==> config.mk <==
export PLATFORM = asap7
export DESIGN_NAME = obstacle_spawner_flat
export DESIGN_NICKNAME = d
export VERILOG_FILES = /design/src/rtl/obstacle_spawner_if.sv /design/src/rtl/obstacle_spawner.sv /design/src/flat_wrapper.sv
export SDC_FILE = /design/constraint.sdc
export NUM_CORES = 1
export LEC_CHECK = 0
export BUFFER_PORTS_ARGS = -buffer_cell BUFx2_ASAP7_75t_R
export CORE_MARGIN = 1.5
export CORE_UTILIZATION = 30
export CORNER = TC
export CTS_BUF_LIST = BUFx8_ASAP7_75t_R
export DETAILED_ROUTE_END_ITERATION = 7
export PLACE_DENSITY_LB_ADDON = 0.1
export SKIP_LAST_GASP = 1
export SLEW_MARGIN = 30
export SYNTH_ARGS = -nofsm -noshare
export SYNTH_HDL_FRONTEND = slang
export SYNTH_SLANG_ARGS = --single-unit
==> constraint.sdc <==
# times in ps, capacitances in fF
create_clock -name clk -period 860 [get_ports clk]
set_input_delay 172 -clock clk [delete_from_list [all_inputs] [get_ports clk]]
set_output_delay 172 -clock clk [all_outputs]
set_load 2 [all_outputs]
==> src/rtl/obstacle_spawner_if.sv <==
// Obstacle type encoding shared with the obstacle slots, and the bundle of
// per-slot signals that runs between the spawner and the slot pool.
package obstacle_pkg;
    typedef enum logic [2:0] {
        NONE         = 3'd0,
        CACTUS_SMALL = 3'd1,
        CACTUS_LARGE = 3'd2,
        PTERODACTYL  = 3'd3
    } type_t;
endpackage

// Request/consume protocol: the spawner holds start[i] high and typ[i] stable
// from the cycle after it arms slot i until the next `update` cycle. Slot i
// latches typ[i] on that `update`, and start[i] drops at the same clock edge.
// At most one start bit is ever set. remove[i] is a level that the slot holds
// high until it re-initialises; only its rising edge frees the slot.
interface obstacle_spawner_if #(
    parameter int N_SLOTS = 3
);
    logic [N_SLOTS-1:0]    start;
    logic [N_SLOTS*3-1:0]  typ;
    logic [N_SLOTS-1:0]    busy;
    logic [N_SLOTS-1:0]    remove;
    logic [N_SLOTS*11-1:0] x_pos;
    logic [N_SLOTS*10-1:0] width;
    logic [N_SLOTS*11-1:0] gap;

    modport master (output start, typ, busy, input remove, x_pos, width, gap);
    modport slave  (input start, typ, busy, output remove, x_pos, width, gap);
endinterface

==> src/rtl/obstacle_spawner.sv <==
// Spawn controller for a pool of obstacle slots: decides once per frame
// whether a new obstacle is due, picks its type, and arms the target slot.
module obstacle_spawner #(
    parameter int N_SLOTS         = 3,
    parameter int MAX_DUP         = 2,
    parameter int MAX_REROLL      = 8,
    parameter int GAME_WIDTH      = 640,
    parameter int PTERO_MIN_SPEED = 8704
) (
    input  logic                 clk,
    input  logic                 rst,
    input  logic                 update,
    input  logic                 run_en,
    input  logic                 crash,
    input  logic [14:0]          speed,
    input  logic [10:0]          rng_data,
    obstacle_spawner_if.master   slots,
    output logic [2:0]           state_dbg
);
    import obstacle_pkg::*;

    localparam int SW = (N_SLOTS > 1) ? $clog2(N_SLOTS) : 1;
    localparam int RW = $clog2(MAX_REROLL + 1);

    localparam logic [2:0] S_IDLE    = 3'd0;
    localparam logic [2:0] S_CHECK   = 3'd1;
    localparam logic [2:0] S_PICK    = 3'd2;
    localparam logic [2:0] S_ARMED   = 3'd3;
    localparam logic [2:0] S_CRASHED = 3'd4;

    logic [2:0]         state;
    logic [N_SLOTS-1:0] start_r;
    logic [N_SLOTS-1:0] busy_r;
    logic [N_SLOTS-1:0] remove_q;
    logic [2:0]         typ_r [N_SLOTS];
    logic [2:0]         hist [MAX_DUP];
    logic [RW-1:0]      reroll_cnt;
    logic [SW-1:0]      last_idx;
    logic [SW-1:0]      tgt_idx;

    logic [N_SLOTS-1:0] tgt_onehot;
    logic [N_SLOTS-1:0] rise;
    logic [N_SLOTS-1:0] clr;
    logic [N_SLOTS-1:0] busy_eff;
    logic               free_any;
    logic [SW-1:0]      free_idx;
    logic signed [12:0] last_end;
    logic               due;
    logic [2:0]         cand;
    logic               dup;
    logic               all_small;
    logic               reject;
    logic [2:0]         fallback;
    logic               last_try;
    logic               unused_ok;

    assign unused_ok = ^rng_data[10:2];

    // Slot clear mask: rising remove edges, except on the armed slot or after a crash.
    always_comb begin
        tgt_onehot = {{(N_SLOTS-1){1'b0}}, 1'b1} << tgt_idx;
        rise       = slots.remove & ~remove_q;
        clr        = rise;
        if (state == S_ARMED) clr = rise & ~tgt_onehot;
        if (state == S_CRASHED) clr = '0;
        busy_eff   = busy_r & ~clr;
    end

    // Lowest-index free slot, seen with this cycle's clears applied.
    always_comb begin
        free_any = 1'b0;
        free_idx = '0;
        for (int i = N_SLOTS - 1; i >= 0; i--) begin
            if (!busy_eff[i]) begin
                free_any = 1'b1;
                free_idx = SW'(i);
            end
        end
    end

    // Spawn-due test: trailing edge of the last obstacle plus its gap has entered the field.
    always_comb begin
        last_end = signed'({{2{slots.x_pos[int'(last_idx)*11 + 10]}},
                            slots.x_pos[int'(last_idx)*11 +: 11]})
                 + signed'({3'b000, slots.width[int'(last_idx)*10 +: 10]})
                 + signed'({2'b00, slots.gap[int'(last_idx)*11 +: 11]});
        due = (busy_eff == '0) ||
              (busy_eff[last_idx] && free_any && (last_end < signed'(13'(GAME_WIDTH))));
    end

    // Candidate screening against speed gate and repetition history.
    always_comb begin
        cand      = {1'b0, rng_data[1:0]};
        dup       = 1'b1;
        all_small = 1'b1;
        for (int i = 0; i < MAX_DUP; i++) begin
            dup       = dup & (hist[i] == cand);
            all_small = all_small & (hist[i] == CACTUS_SMALL);
        end
        reject   = (cand == NONE) ||
                   ((cand == PTERODACTYL) && (speed < 15'(PTERO_MIN_SPEED))) ||
                   dup;
        fallback = all_small ? CACTUS_LARGE : CACTUS_SMALL;
        last_try = (reroll_cnt == RW'(MAX_REROLL - 1));
    end

    // Main controller: slot bookkeeping and the spawn state machine.
    always_ff @(posedge clk) begin
        if (rst) begin
            state      <= S_IDLE;
            start_r    <= '0;
            busy_r     <= '0;
            remove_q   <= slots.remove;
            reroll_cnt <= '0;
            last_idx   <= '0;
            tgt_idx    <= '0;
            for (int i = 0; i < N_SLOTS; i++) typ_r[i] <= NONE;
            for (int i = 0; i < MAX_DUP; i++) hist[i] <= NONE;
        end else begin
            remove_q <= slots.remove;
            for (int i = 0; i < N_SLOTS; i++) begin
                if (clr[i]) begin
                    busy_r[i] <= 1'b0;
                    typ_r[i]  <= NONE;
                end
            end
            if (crash) begin
                state   <= S_CRASHED;
                start_r <= '0;
            end else begin
                case (state)
                    S_IDLE: begin
                        if (update && run_en) state <= S_CHECK;
                    end
                    S_CHECK: begin
                        if (due) begin
                            tgt_idx    <= free_idx;
                            reroll_cnt <= '0;
                            state      <= S_PICK;
                        end else begin
                            state <= S_IDLE;
                        end
                    end
                    S_PICK: begin
                        if (!run_en) begin
                            state <= S_IDLE;
                        end else if (!reject) begin
                            typ_r[tgt_idx] <= cand;
                            start_r        <= tgt_onehot;
                            state          <= S_ARMED;
                        end else if (last_try) begin
                            typ_r[tgt_idx] <= fallback;
                            start_r        <= tgt_onehot;
                            state          <= S_ARMED;
                        end else begin
                            reroll_cnt <= reroll_cnt + 1'b1;
                        end
                    end
                    S_ARMED: begin
                        if (!run_en) begin
                            start_r        <= '0;
                            typ_r[tgt_idx] <= NONE;
                            state          <= S_IDLE;
                        end else if (update) begin
                            start_r         <= '0;
                            busy_r[tgt_idx] <= 1'b1;
                            last_idx        <= tgt_idx;
                            hist[0]         <= typ_r[tgt_idx];
                            for (int i = 1; i < MAX_DUP; i++) hist[i] <= hist[i-1];
                            reroll_cnt      <= '0;
                            state           <= S_IDLE;
                        end
                    end
                    S_CRASHED: state <= S_CRASHED;
                    default:   state <= S_IDLE;
                endcase
            end
        end
    end

    // Flatten per-slot registers onto the slot bundle.
    always_comb begin
        slots.start = start_r;
        slots.busy  = busy_r;
        slots.typ   = '0;
        for (int i = 0; i < N_SLOTS; i++) slots.typ[i*3 +: 3] = typ_r[i];
        state_dbg   = state;
    end
endmodule
==> src/flat_wrapper.sv <==
// flat-port wrapper written by rule: the top's interface ports become plain ports
module obstacle_spawner_flat import obstacle_pkg::*;
#(
    parameter int N_SLOTS         = 3,
    parameter int MAX_DUP         = 2,
    parameter int MAX_REROLL      = 8,
    parameter int GAME_WIDTH      = 640,
    parameter int PTERO_MIN_SPEED = 8704
)
  (clk, rst, update, run_en, crash, speed, rng_data, state_dbg, slots_start, slots_typ, slots_busy, slots_remove, slots_x_pos, slots_width, slots_gap);
  obstacle_spawner_if #(.N_SLOTS(N_SLOTS)) slots_i ();
  input  logic clk;
  input  logic rst;
  input  logic update;
  input  logic run_en;
  input  logic crash;
  input  logic [14:0] speed;
  input  logic [10:0] rng_data;
  output logic [2:0] state_dbg;
  output wire logic [$bits(slots_i.start)-1:0] slots_start;
  output wire logic [$bits(slots_i.typ)-1:0] slots_typ;
  output wire logic [$bits(slots_i.busy)-1:0] slots_busy;
  input wire logic [$bits(slots_i.remove)-1:0] slots_remove;
  input wire logic [$bits(slots_i.x_pos)-1:0] slots_x_pos;
  input wire logic [$bits(slots_i.width)-1:0] slots_width;
  input wire logic [$bits(slots_i.gap)-1:0] slots_gap;
  assign slots_start = slots_i.start;
  assign slots_typ = slots_i.typ;
  assign slots_busy = slots_i.busy;
  assign slots_i.remove = slots_remove;
  assign slots_i.x_pos = slots_x_pos;
  assign slots_i.width = slots_width;
  assign slots_i.gap = slots_gap;
  obstacle_spawner #(.N_SLOTS(N_SLOTS), .MAX_DUP(MAX_DUP), .MAX_REROLL(MAX_REROLL), .GAME_WIDTH(GAME_WIDTH), .PTERO_MIN_SPEED(PTERO_MIN_SPEED)) u_core (.clk(clk), .rst(rst), .update(update), .run_en(run_en), .crash(crash), .speed(speed), .rng_data(rng_data), .slots(slots_i), .state_dbg(state_dbg));
endmodule
* Word-level counts from Yosys, hierarchy flattened
Memory sizes are Yosys's and may differ from the RTL's. A register that Yosys moved wholly into a read port is not among the register bits. Index checks and enable logic that the tools add are counted. W data, S select, Z words.
Cells by class: add/sub/neg operators 4, multiply operators 2, div/mod/pow operators 0, magnitude comparators 6, equal/unequal tests 23, shift operators 4, multiplexer cells 90, bitwise logic cells 17, reductions and logical operators 20
Operators with widths (count):
- $shiftx A33 B32 Y11 | 2
- $mux W3 | 18
- $mux W1 | 48
- $add A32 B5 Y32 const B | 1
- $lt A32 B8 Y1 const B | 1
- $shiftx A30 B32 Y10 | 1
- $mux W2 | 12
- $mux W4 | 6
- $lt A15 B14 Y1 const B | 1
- $pmux W3 S5 | 1
- $add A12 B11 Y13 | 1
- $add A13 B12 Y13 | 1
- $lt A13 B11 Y1 const B | 1
- $pmux W4 S3 | 1
- $and A3 B3 Y3 | 3
- $eq A3 B1 Y1 const B | 3
- $not A3 Y3 | 3
- $reduce_and A3 Y1 | 3
- $ne A2 B2 Y1 const B | 4
- $ne A4 B4 Y1 const B | 2
- $reduce_and A4 Y1 | 2
- $reduce_and A8 Y1 | 1
- $or A1 B1 Y1 | 7
- $bmux W1 S6 | 1
- other kinds (28) | 42
Word-level totals: bits in registers 20, latch bits 0, bits in writable memories 12, bits in read-only memories 0, output and inout port bits 18, memories 2
Memory list:
- u_core.hist | words 2, width 3, rd ports 2, clocked after memory_dff 0, wr ports 2, line obstacle_spawner.sv:36 | logic [2:0] hist [MAX_DUP];
- u_core.typ_r | words 3, width 2, rd ports 4, clocked after memory_dff 1, wr ports 4, line obstacle_spawner.sv:35 | logic [2:0] typ_r [N_SLOTS];

* Longest topological paths before layout
Gate-level depths: netlist (run 1).
word-level depth 16, depth in mapped cells 16

* Worst setup path before layout (run 1)
Ideal clock, no wire load.
path kind input -> register, start input port slots_width[4], end register u_core.state[1], in the netlist u_core.state_dbg[1], setup time 6.8 ps, arrival 643.1 ps, required time 853.2 ps, setup slack 210.1 ps, stages on the path 13, buffers on the path 0, cell sequence AND2x2 > AO21x1 > AO22x1 > FAx1 > XOR2x2 > NAND2x1 > OR3x1 > OA211x2 > MAJx2 > XNOR2x2 > OA211x2 > OR3x1 > OA211x2
Between the ends: longest elaborated chain between the ends 8
Ends and longest elaborated chain:
- from (decl) | line flat_wrapper.sv:25 | input wire logic [$bits(slots_i.width)-1:0] slots_width;
- $shiftx A30 B32 Y10 | line obstacle_spawner.sv:85 | + signed'({3'b000, slots.width[int'(last_idx)*10 +: 10]})
- $add A12 B11 Y13 | line obstacle_spawner.sv:85
- $add A13 B12 Y13 | line obstacle_spawner.sv:86 | + signed'({2'b00, slots.gap[int'(last_idx)*11 +: 11]});
- $lt A13 B11 Y1 | line obstacle_spawner.sv:88 | (busy_eff[last_idx] && free_any && (last_end < signed'(13'(GAME_WIDTH))));
- $logic_and A1 B1 Y1 | line obstacle_spawner.sv:88
- $logic_or A1 B1 Y1 | line obstacle_spawner.sv:87 | due = (busy_eff == '0) ||
- $mux W2 | line obstacle_spawner.sv:136 | if (due) begin
- $pmux W3 S5 | line obstacle_spawner.sv:131 | case (state)
- to (signal assigned) | line obstacle_spawner.sv:133 | if (update && run_en) state <= S_CHECK;
- to (signal assigned) | line obstacle_spawner.sv:139 | state <= S_PICK;
- to (signal assigned) | line obstacle_spawner.sv:141 | state <= S_IDLE;
- to (decl) | line obstacle_spawner.sv:31 | logic [2:0] state;
No other way between the ends. A chain may end at the register's enable or synchronous reset.

* Worst setup path after layout (run 1)
start register u_core.last_idx[1], end register u_core.state[1], in the netlist u_core.state_dbg[1]
Between the ends: longest elaborated chain between the ends 12, elaborated cells on any way between the ends 19
Ends and longest elaborated chain:
- from (decl) | line obstacle_spawner.sv:38 | logic [SW-1:0] last_idx;
- from (signal assigned) | line obstacle_spawner.sv:167 | last_idx <= tgt_idx;
- $mul A2 B4 Y6 | line obstacle_spawner.sv:83, obstacle_spawner.sv:84, obstacle_spawner.sv:86
- $add A32 B5 Y32 | line obstacle_spawner.sv:83 | last_end = signed'({{2{slots.x_pos[int'(last_idx)*11 + 10]}},
- $bmux W1 S6 | line obstacle_spawner.sv:83
- $mux W1 (not written as such) (2 in a row) | line obstacle_spawner.sv:83
- $add A12 B11 Y13 | line obstacle_spawner.sv:85
- $add A13 B12 Y13 | line obstacle_spawner.sv:86
- $lt A13 B11 Y1 | line obstacle_spawner.sv:88
- $logic_and A1 B1 Y1 (*) | line obstacle_spawner.sv:88
- $logic_or A1 B1 Y1 (*) | line obstacle_spawner.sv:87
- $mux W2 (*) | line obstacle_spawner.sv:136
- $pmux W3 S5 (*) | line obstacle_spawner.sv:131
Every way passes the cells marked *; elsewhere a longest branch is shown, timed or not. The select of a mux whose other input is x is not followed.

==> results.toml, run 1 <==
[outcome]
outcome = "completed"

[route]
num_vias = 4223
finalWirelength_mm = 1.31
wl_per_cell_um = 2.03
routed_via_density = 6.55
final_antenna_net_count = 0
drcViolationCount = 0
drtIter0Drc = 118
drt_pass1_iterations = 3

[die]
pin_count = 148
die_h_um = 15.9
core_sq_um = 164
start_util_pct = 30.7
die-area_sq_um = 254
die_w_um = 15.9
placement_rows = 47

[setup_path]
cp_max_fo = 36
crit_start = "u_core.last_idx[1]"
critPathKind = "flip-flop to flip-flop"
max_stage_delay_ps = 116
cp_data_arrival_time_ps = 745
path_cells = "BUFx3 > INVx1 > BUFx6f > BUFx6f > AO21x1 > AO22x1 > FAx1 > XOR2x2 > NAND2x1 > OR3x1 > OA211x2 > MAJx2 > XNOR2x2 > OA211x2 > OR3x1 > OA211x2"
r2r-end = "u_core.state_dbg[1]"
ff2ff_path_depth = 16
critPathMostFrequentCell = "OA211x2"
endpoint = "u_core.state_dbg[1]"
endpoint_kind = "flip-flop"
crit_buf_inv = 4
worstPathRequired_ps = 903
slowest_stage = "FAx1"
regToRegStartpoint = "u_core.last_idx[1]"
path_depth = 16
reg2reg_slack_ps = 159
cpLargestDelayFamily = "compound AO/OA/AOI/OAI gates"
critPathLaunchType = "flip-flop"

[placed_design]
port_buffers = 126
dp_hpwl_mm = 1.10
place_inst = 635
place.gp.congestion = 0.558
placedInstanceArea_sq_um = 60.3

[timing]
setup_tns_ps = 0
finalMaxSlewViolations = 0
rsz0062_at_grt = "false"
period_share_pct = 81.5
fmax_mhz = 1430
fin_crit_ps = 701
setup_viol = 0
relSlewSlack_pct = 54.6
fin_skew_ps = 2.35
hold_violations = 0
tightest_slew_ps = 145

[power]
power_density_nw_per_um2 = 2370
ir_worst_vdd_mv = 0.681
p_leak_nw = 52.8

[logic_synthesis]
syn_area_sq_um = 50.3
syn_inst = 437
ys_seq_area_share_pct = 19.7
avgSynthCellArea_sq_um = 0.115
yosysWarnings = 1
synth_seq_cells = 34
async_reset_ff_share_pct = 0
yosys.cell_types.count = 40
ys.flop_type = "DFFHQNx1"

[global_route]
grt-ovfl-total = 0
grt_usage_pct = 6.32
grt_max_degree = 37
grt_pass1_vias = 4175
grt.m4_usage_pct = 4.62
grt_most_used_layer = "M2"
use_m2_pct = 13.4
grt_pass1_wl_mm = 2.07
m3_usage_pct = 11.3

[clock_network]
cts_buffers = 5
ctsResizeCount = 0
cts_tree = "built"
htreeDepth = 2
clk_latency_ps = 48
cts_sinks = 34
ctsRootBufferMaster = "BUFx8"
hold_buffers = 0
path_clk_slew_ps = 15
cts_setup_buffers = 0
ctsLongestPathBuffers = 2

[final_layout]
num_antenna_cells = 0
drive_above_1_share_pct = 47.9
fin_cells = 645
fin_util_pct = 37.7
n_fill_cell = 864
area.growth.synth_to_final_pct = 22.9
final_nets = 689
design_area_sq_um = 61.8

[hold_path]
min-delay-start = "u_core.typ_r[3][1]"
min_path_type = "flip-flop to flip-flop"

[flow_run]
drv_cap = 0
[logic make-up (layout without fill, tap and decap cells)]
group | after synthesis | count (layout) | share of synthesized area [%]
AO/OA/AOI/OAI | 153 | 153 | 35.1
flip-flops | 34 | 34 | 19.7
adder cells (fa/ha/maj) | 15 | 15 | 5.22
buffers and inverters | 71 | 183 | 8.41
XOR/XNOR | 13 | 13 | 4.15
other | 1 | 3 | 0.0870
AND/OR/NAND/NOR | 150 | 150 | 27.3
[tightest hold or removal path, stage by stage (launching register included)]
cell	delay [ps]
DFFHQNx1	48
INVx1	11
OA21x2	24
[metrics by stage]
| step | worst slack, ps | power (W) | hold slack [ps] |
|---|---|---|---|
| final | 159 | 0.000146 | 69.6 |
| after global routing | 122 | 0.000151 | 71.6 |
| after CTS | 133 | 0.000147 | 69.4 |
| after detailed placement | 138 | 0.000105 | 69.1 |
| after global placement | 142 | 0.000105 | 68.3 |
| after floorplan | 210 | 0.0000926 | 66.1 |
[Yosys cell counts (all sizes together), types with 6 or more instances]
library cell | n | area share [%]
AO22 | 21 | 5.5
NOR2 | 14 | 2.4
OA21 | 15 | 3.0
OA211 | 28 | 6.5
AND3 | 14 | 2.4
OR2 | 9 | 1.6
AO21 | 48 | 8.4
OAI21 | 8 | 1.9
MAJ | 6 | 1.6
INV | 45 | 4.1
OR4 | 9 | 1.8
FA | 9 | 3.7
XOR2 | 7 | 2.2
DFFHQN | 34 | 20
OR3 | 19 | 3.3
AOI22 | 8 | 2.3
NAND2 | 27 | 4.7
AND4 | 7 | 1.5
AOI21 | 7 | 1.6
XNOR2 | 6 | 1.9
AND2 | 44 | 7.7
BUF | 26 | 4.3
[how the worst min path moves through the flow]
stage                     cells past startpoint  slack, ps                 end
after floorplan                               2         66  u_core.typ_r[3][1]
after global placement                        2         68  u_core.typ_r[3][1]
after detailed placement                      2         69  u_core.typ_r[3][1]
after CTS                                     2         69  u_core.typ_r[3][1]
after global routing                          2         72  u_core.typ_r[3][1]
final                                         2         70  u_core.typ_r[3][1]
[metal layers]
layer	share of wire, %	wire [um]
M4	15	200
M3	42	549
M6	0	0
M2	39	513
M7	0	0
M5	3.5	46
[power breakdown]
group          switching, W   total, W  internal [W]
registers       0.000000741  0.0000480     0.0000473
logic             0.0000250  0.0000554     0.0000303
clock network     0.0000184  0.0000429     0.0000245
total             0.0000441   0.000146      0.000102
[sequential cells by signal, summed over array words and instances (netlist names), named ones only]
name	flops
u_core.hist	4
u_core.last_idx	2
u_core.remove_q	3
u_core.reroll_cnt	4
u_core.slots.busy	3
u_core.slots.start	3
u_core.state_dbg	3
u_core.tgt_idx	2
u_core.typ_r	8
[cell type report]
| class | count | area (sq um) | share of cell area, % |
|---|---|---|---|
| clock buffers | 6 | 1.05 | 1.70 |
| flip-flops and latches | 34 | 9.91 | 16.0 |
| repair buffers | 130 | 9.65 | 15.6 |
| inverters | 45 | 2.07 | 3.35 |
| clock inverters | 2 | 0.146 | 0.236 |
| tie cells | 3 | 0.131 | 0.212 |
| multi-input cells | 331 | 36.1 | 58.4 |
| well taps | 94 | 2.74 | 4.44 |
[cells in the final DEF (no fill, tap or decap), types with 14 or more instances in the layout]
master / synthesis / routed
OA21x2: 15 / 15
AND2x2: 44 / 44
BUFx2: 20 / 126
AND3x1: 14 / 14
OR3x1: 19 / 19
NOR2x1: 14 / 14
INVx1: 42 / 42
AO22x1: 21 / 21
DFFHQNx1: 34 / 34
AO21x1: 48 / 48
OA211x2: 28 / 28
NAND2x1: 27 / 27
No activity file was read; power rests on OpenSTA's default activity.
==> inputs of run 2 (changes only) <==
==> constraint.sdc (replaced) <==
# times in ps, capacitances in fF
create_clock -name clk -period 646 [get_ports clk]
set_input_delay 129.2 -clock clk [delete_from_list [all_inputs] [get_ports clk]]
set_output_delay 129.2 -clock clk [all_outputs]
set_load 2 [all_outputs]
==> run 2 against run 1 <==
  * Critical path type unchanged
  * Critical endpoint unchanged
  * Flip-flop and latch count unchanged
  * Highest routed layer unchanged
  * Non-clock buffer count increased by 4
  * Die area unchanged
  * Sequential share of layout area decreased by 0.064 points
==> results.toml, run 2 (synthesized netlist as in run 1, its figures left out) <==
[die]
die-area_sq_um = 254
die_h_um = 15.9
die_w_um = 15.9
placement_rows = 47
core_sq_um = 164
pin_count = 148
start_util_pct = 30.7

[final_layout]
regMostFlops = "u_core.typ_r"
fin_util_pct = 37.9
largest_register_ffs = 8
mostFrequentLayoutCells = "BUFx2, AO21x1, AND2x2"
drive_above_1_share_pct = 48.1
multiInputGateArea_sq_um = 36.1
final_nets = 693
top_regs = "u_core.typ_r (8), u_core.hist (4), u_core.reroll_cnt (4)"
n_fill_cell = 847
regArea_sq_um = 9.91
num_antenna_cells = 0
area.growth.synth_to_final_pct = 23.4
layout_commonest_cell = "BUFx2"

[setup_path]
max_stage_delay_ps = 102
cp_data_arrival_time_ps = 656
regToRegStartpoint = "u_core.last_idx[1]"
cp_max_fo = 29
critPathLaunchType = "flip-flop"
endpoint_kind = "flip-flop"
critPathMostFrequentCell = "OA211x2"
crit_start = "u_core.last_idx[1]"
path_cells = "BUFx3 > AND2x2 > AO21x1 > AO22x1 > FAx1 > XOR2x2 > NAND2x1 > OR3x1 > OA211x2 > MAJx2 > XNOR2x2 > OA211x2 > OR3x1 > OA211x2"
critPathKind = "flip-flop to flip-flop"
worstPathRequired_ps = 688
cpLargestDelayFamily = "compound AO/OA/AOI/OAI gates"
reg2reg_slack_ps = 32
r2r-end = "u_core.state_dbg[1]"
crit_buf_inv = 1
slowest_stage = "FAx1"
ff2ff_path_depth = 14
endpoint = "u_core.state_dbg[1]"
path_depth = 14

[timing]
fin_crit_ps = 614
fin_skew_ps = 2.41
tightest_slew_ps = 123
hold_violations = 0
setup_viol = 0
rsz0062_at_grt = "false"
fmax_mhz = 1630
finalMaxSlewViolations = 0
period_share_pct = 95.0
relSlewSlack_pct = 61.5

[power]
p_leak_nw = 53.0
ir_worst_vdd_mv = 0.798
power_density_nw_per_um2 = 3120
total_power_w = 0.000194

[global_route]
use_m2_pct = 13.1
grt.m4_usage_pct = 4.60
grt-ovfl-total = 0
grt_max_degree = 37
grt_usage_pct = 6.27
m3_usage_pct = 11.4
grt_most_used_layer = "M2"
grt_pass1_wl_mm = 2.06
grt_pass1_vias = 4209

[outcome]
outcome = "completed"

[clock_network]
cts_buffers = 5
cts_sinks = 34
clk_latency_ps = 48
ctsLongestPathBuffers = 2
path_clk_slew_ps = 15
htreeDepth = 2
cts_tree = "built"
ctsRootBufferMaster = "BUFx8"
ctsResizeCount = 0

[route]
drtIter0Drc = 49
routed_via_density = 6.60
drcViolationCount = 0
drt_pass1_iterations = 3
final_antenna_net_count = 0
finalWirelength_mm = 1.32
wl_per_cell_um = 2.03
num_vias = 4284

[flow_run]
drv_cap = 0

[placed_design]
dp_hpwl_mm = 1.12
place.gp.congestion = 0.552
port_buffers = 126

[hold_path]
min_path_type = "flip-flop to flip-flop"
==> run 2: cell count changes in the layout (fill, tap and decap cells not counted) <==
cell	previous run	this run
BUFx3	2	7
BUFx6f	2	1
INVx1	42	43
INVx4	1	0
==> run 2: metal layers <==
layer / wire length [um] / vias up
M2: 509 / 2245
M1: - / 1775
M6: 0 / 0
M5: 46 / 0
M7: 0 / -
M4: 196 / 42
M3: 564 / 222
==> run 2: report_power, final <==
part           internal (W)  total [W]  switching [W]
clock             0.0000321  0.0000550      0.0000228
sequential        0.0000630  0.0000640     0.00000102
combinational     0.0000413  0.0000748      0.0000334
==> run 2: worst reg2reg max path: stages (launching register included) <==
cell and delay, ps:
DFFHQNx1 59, BUFx3 42, AND2x2 38, AO21x1 21
AO22x1 32, FAx1 102, XOR2x2 70, NAND2x1 13
OR3x1 30, OA211x2 37, MAJx2 30, XNOR2x2 29
OA211x2 42, OR3x1 29, OA211x2 35
==> run 2: metrics by stage <==
stage	setup WS, ps	TNS (ps)	instance area, sq um	hold slack [ps]	cells
finish	32.2	0	62.0	68.7	649
floorplan	26.4	0	50.3	66.1	439
CTS	17.5	0	61.9	68.9	648
detailed placement	-7.54	-20.4	60.8	68.5	640
global placement	-3.41	-3.41	60.8	68.5	640
global route	8.46	0	62.0	70.3	649
==> run 2: how the worst min path moves through the flow <==
stage,endpoint,from,depth (start not counted),slack (ps)
after floorplan,u_core.typ_r[3][1],u_core.typ_r[3][1],2,66
after global placement,u_core.typ_r[3][1],u_core.typ_r[3][1],2,69
after detailed placement,u_core.typ_r[3][1],u_core.typ_r[3][1],2,69
after CTS,u_core.typ_r[3][1],u_core.typ_r[3][1],2,69
after global routing,u_core.typ_r[3][1],u_core.typ_r[3][1],2,70
final,u_core.typ_r[3][1],u_core.typ_r[3][1],2,69
==> run 2: cell type report <==
class	count	share of cell area, %
Clock buffer	6	1.69
Clock inverter	2	0.165
Inverter	45	3.34
Multi-Input combinational cell	331	58.2
Sequential cell	34	16.0
Tap cell	94	4.42
Tie cell	3	0.212
Timing Repair Buffer	134	16.0
==> run 2: what timing repair did <==
item,in CTS,in global routing
hold buffers,0,0
setup buffers,0,1
endpoints found under the setup margin,0,5
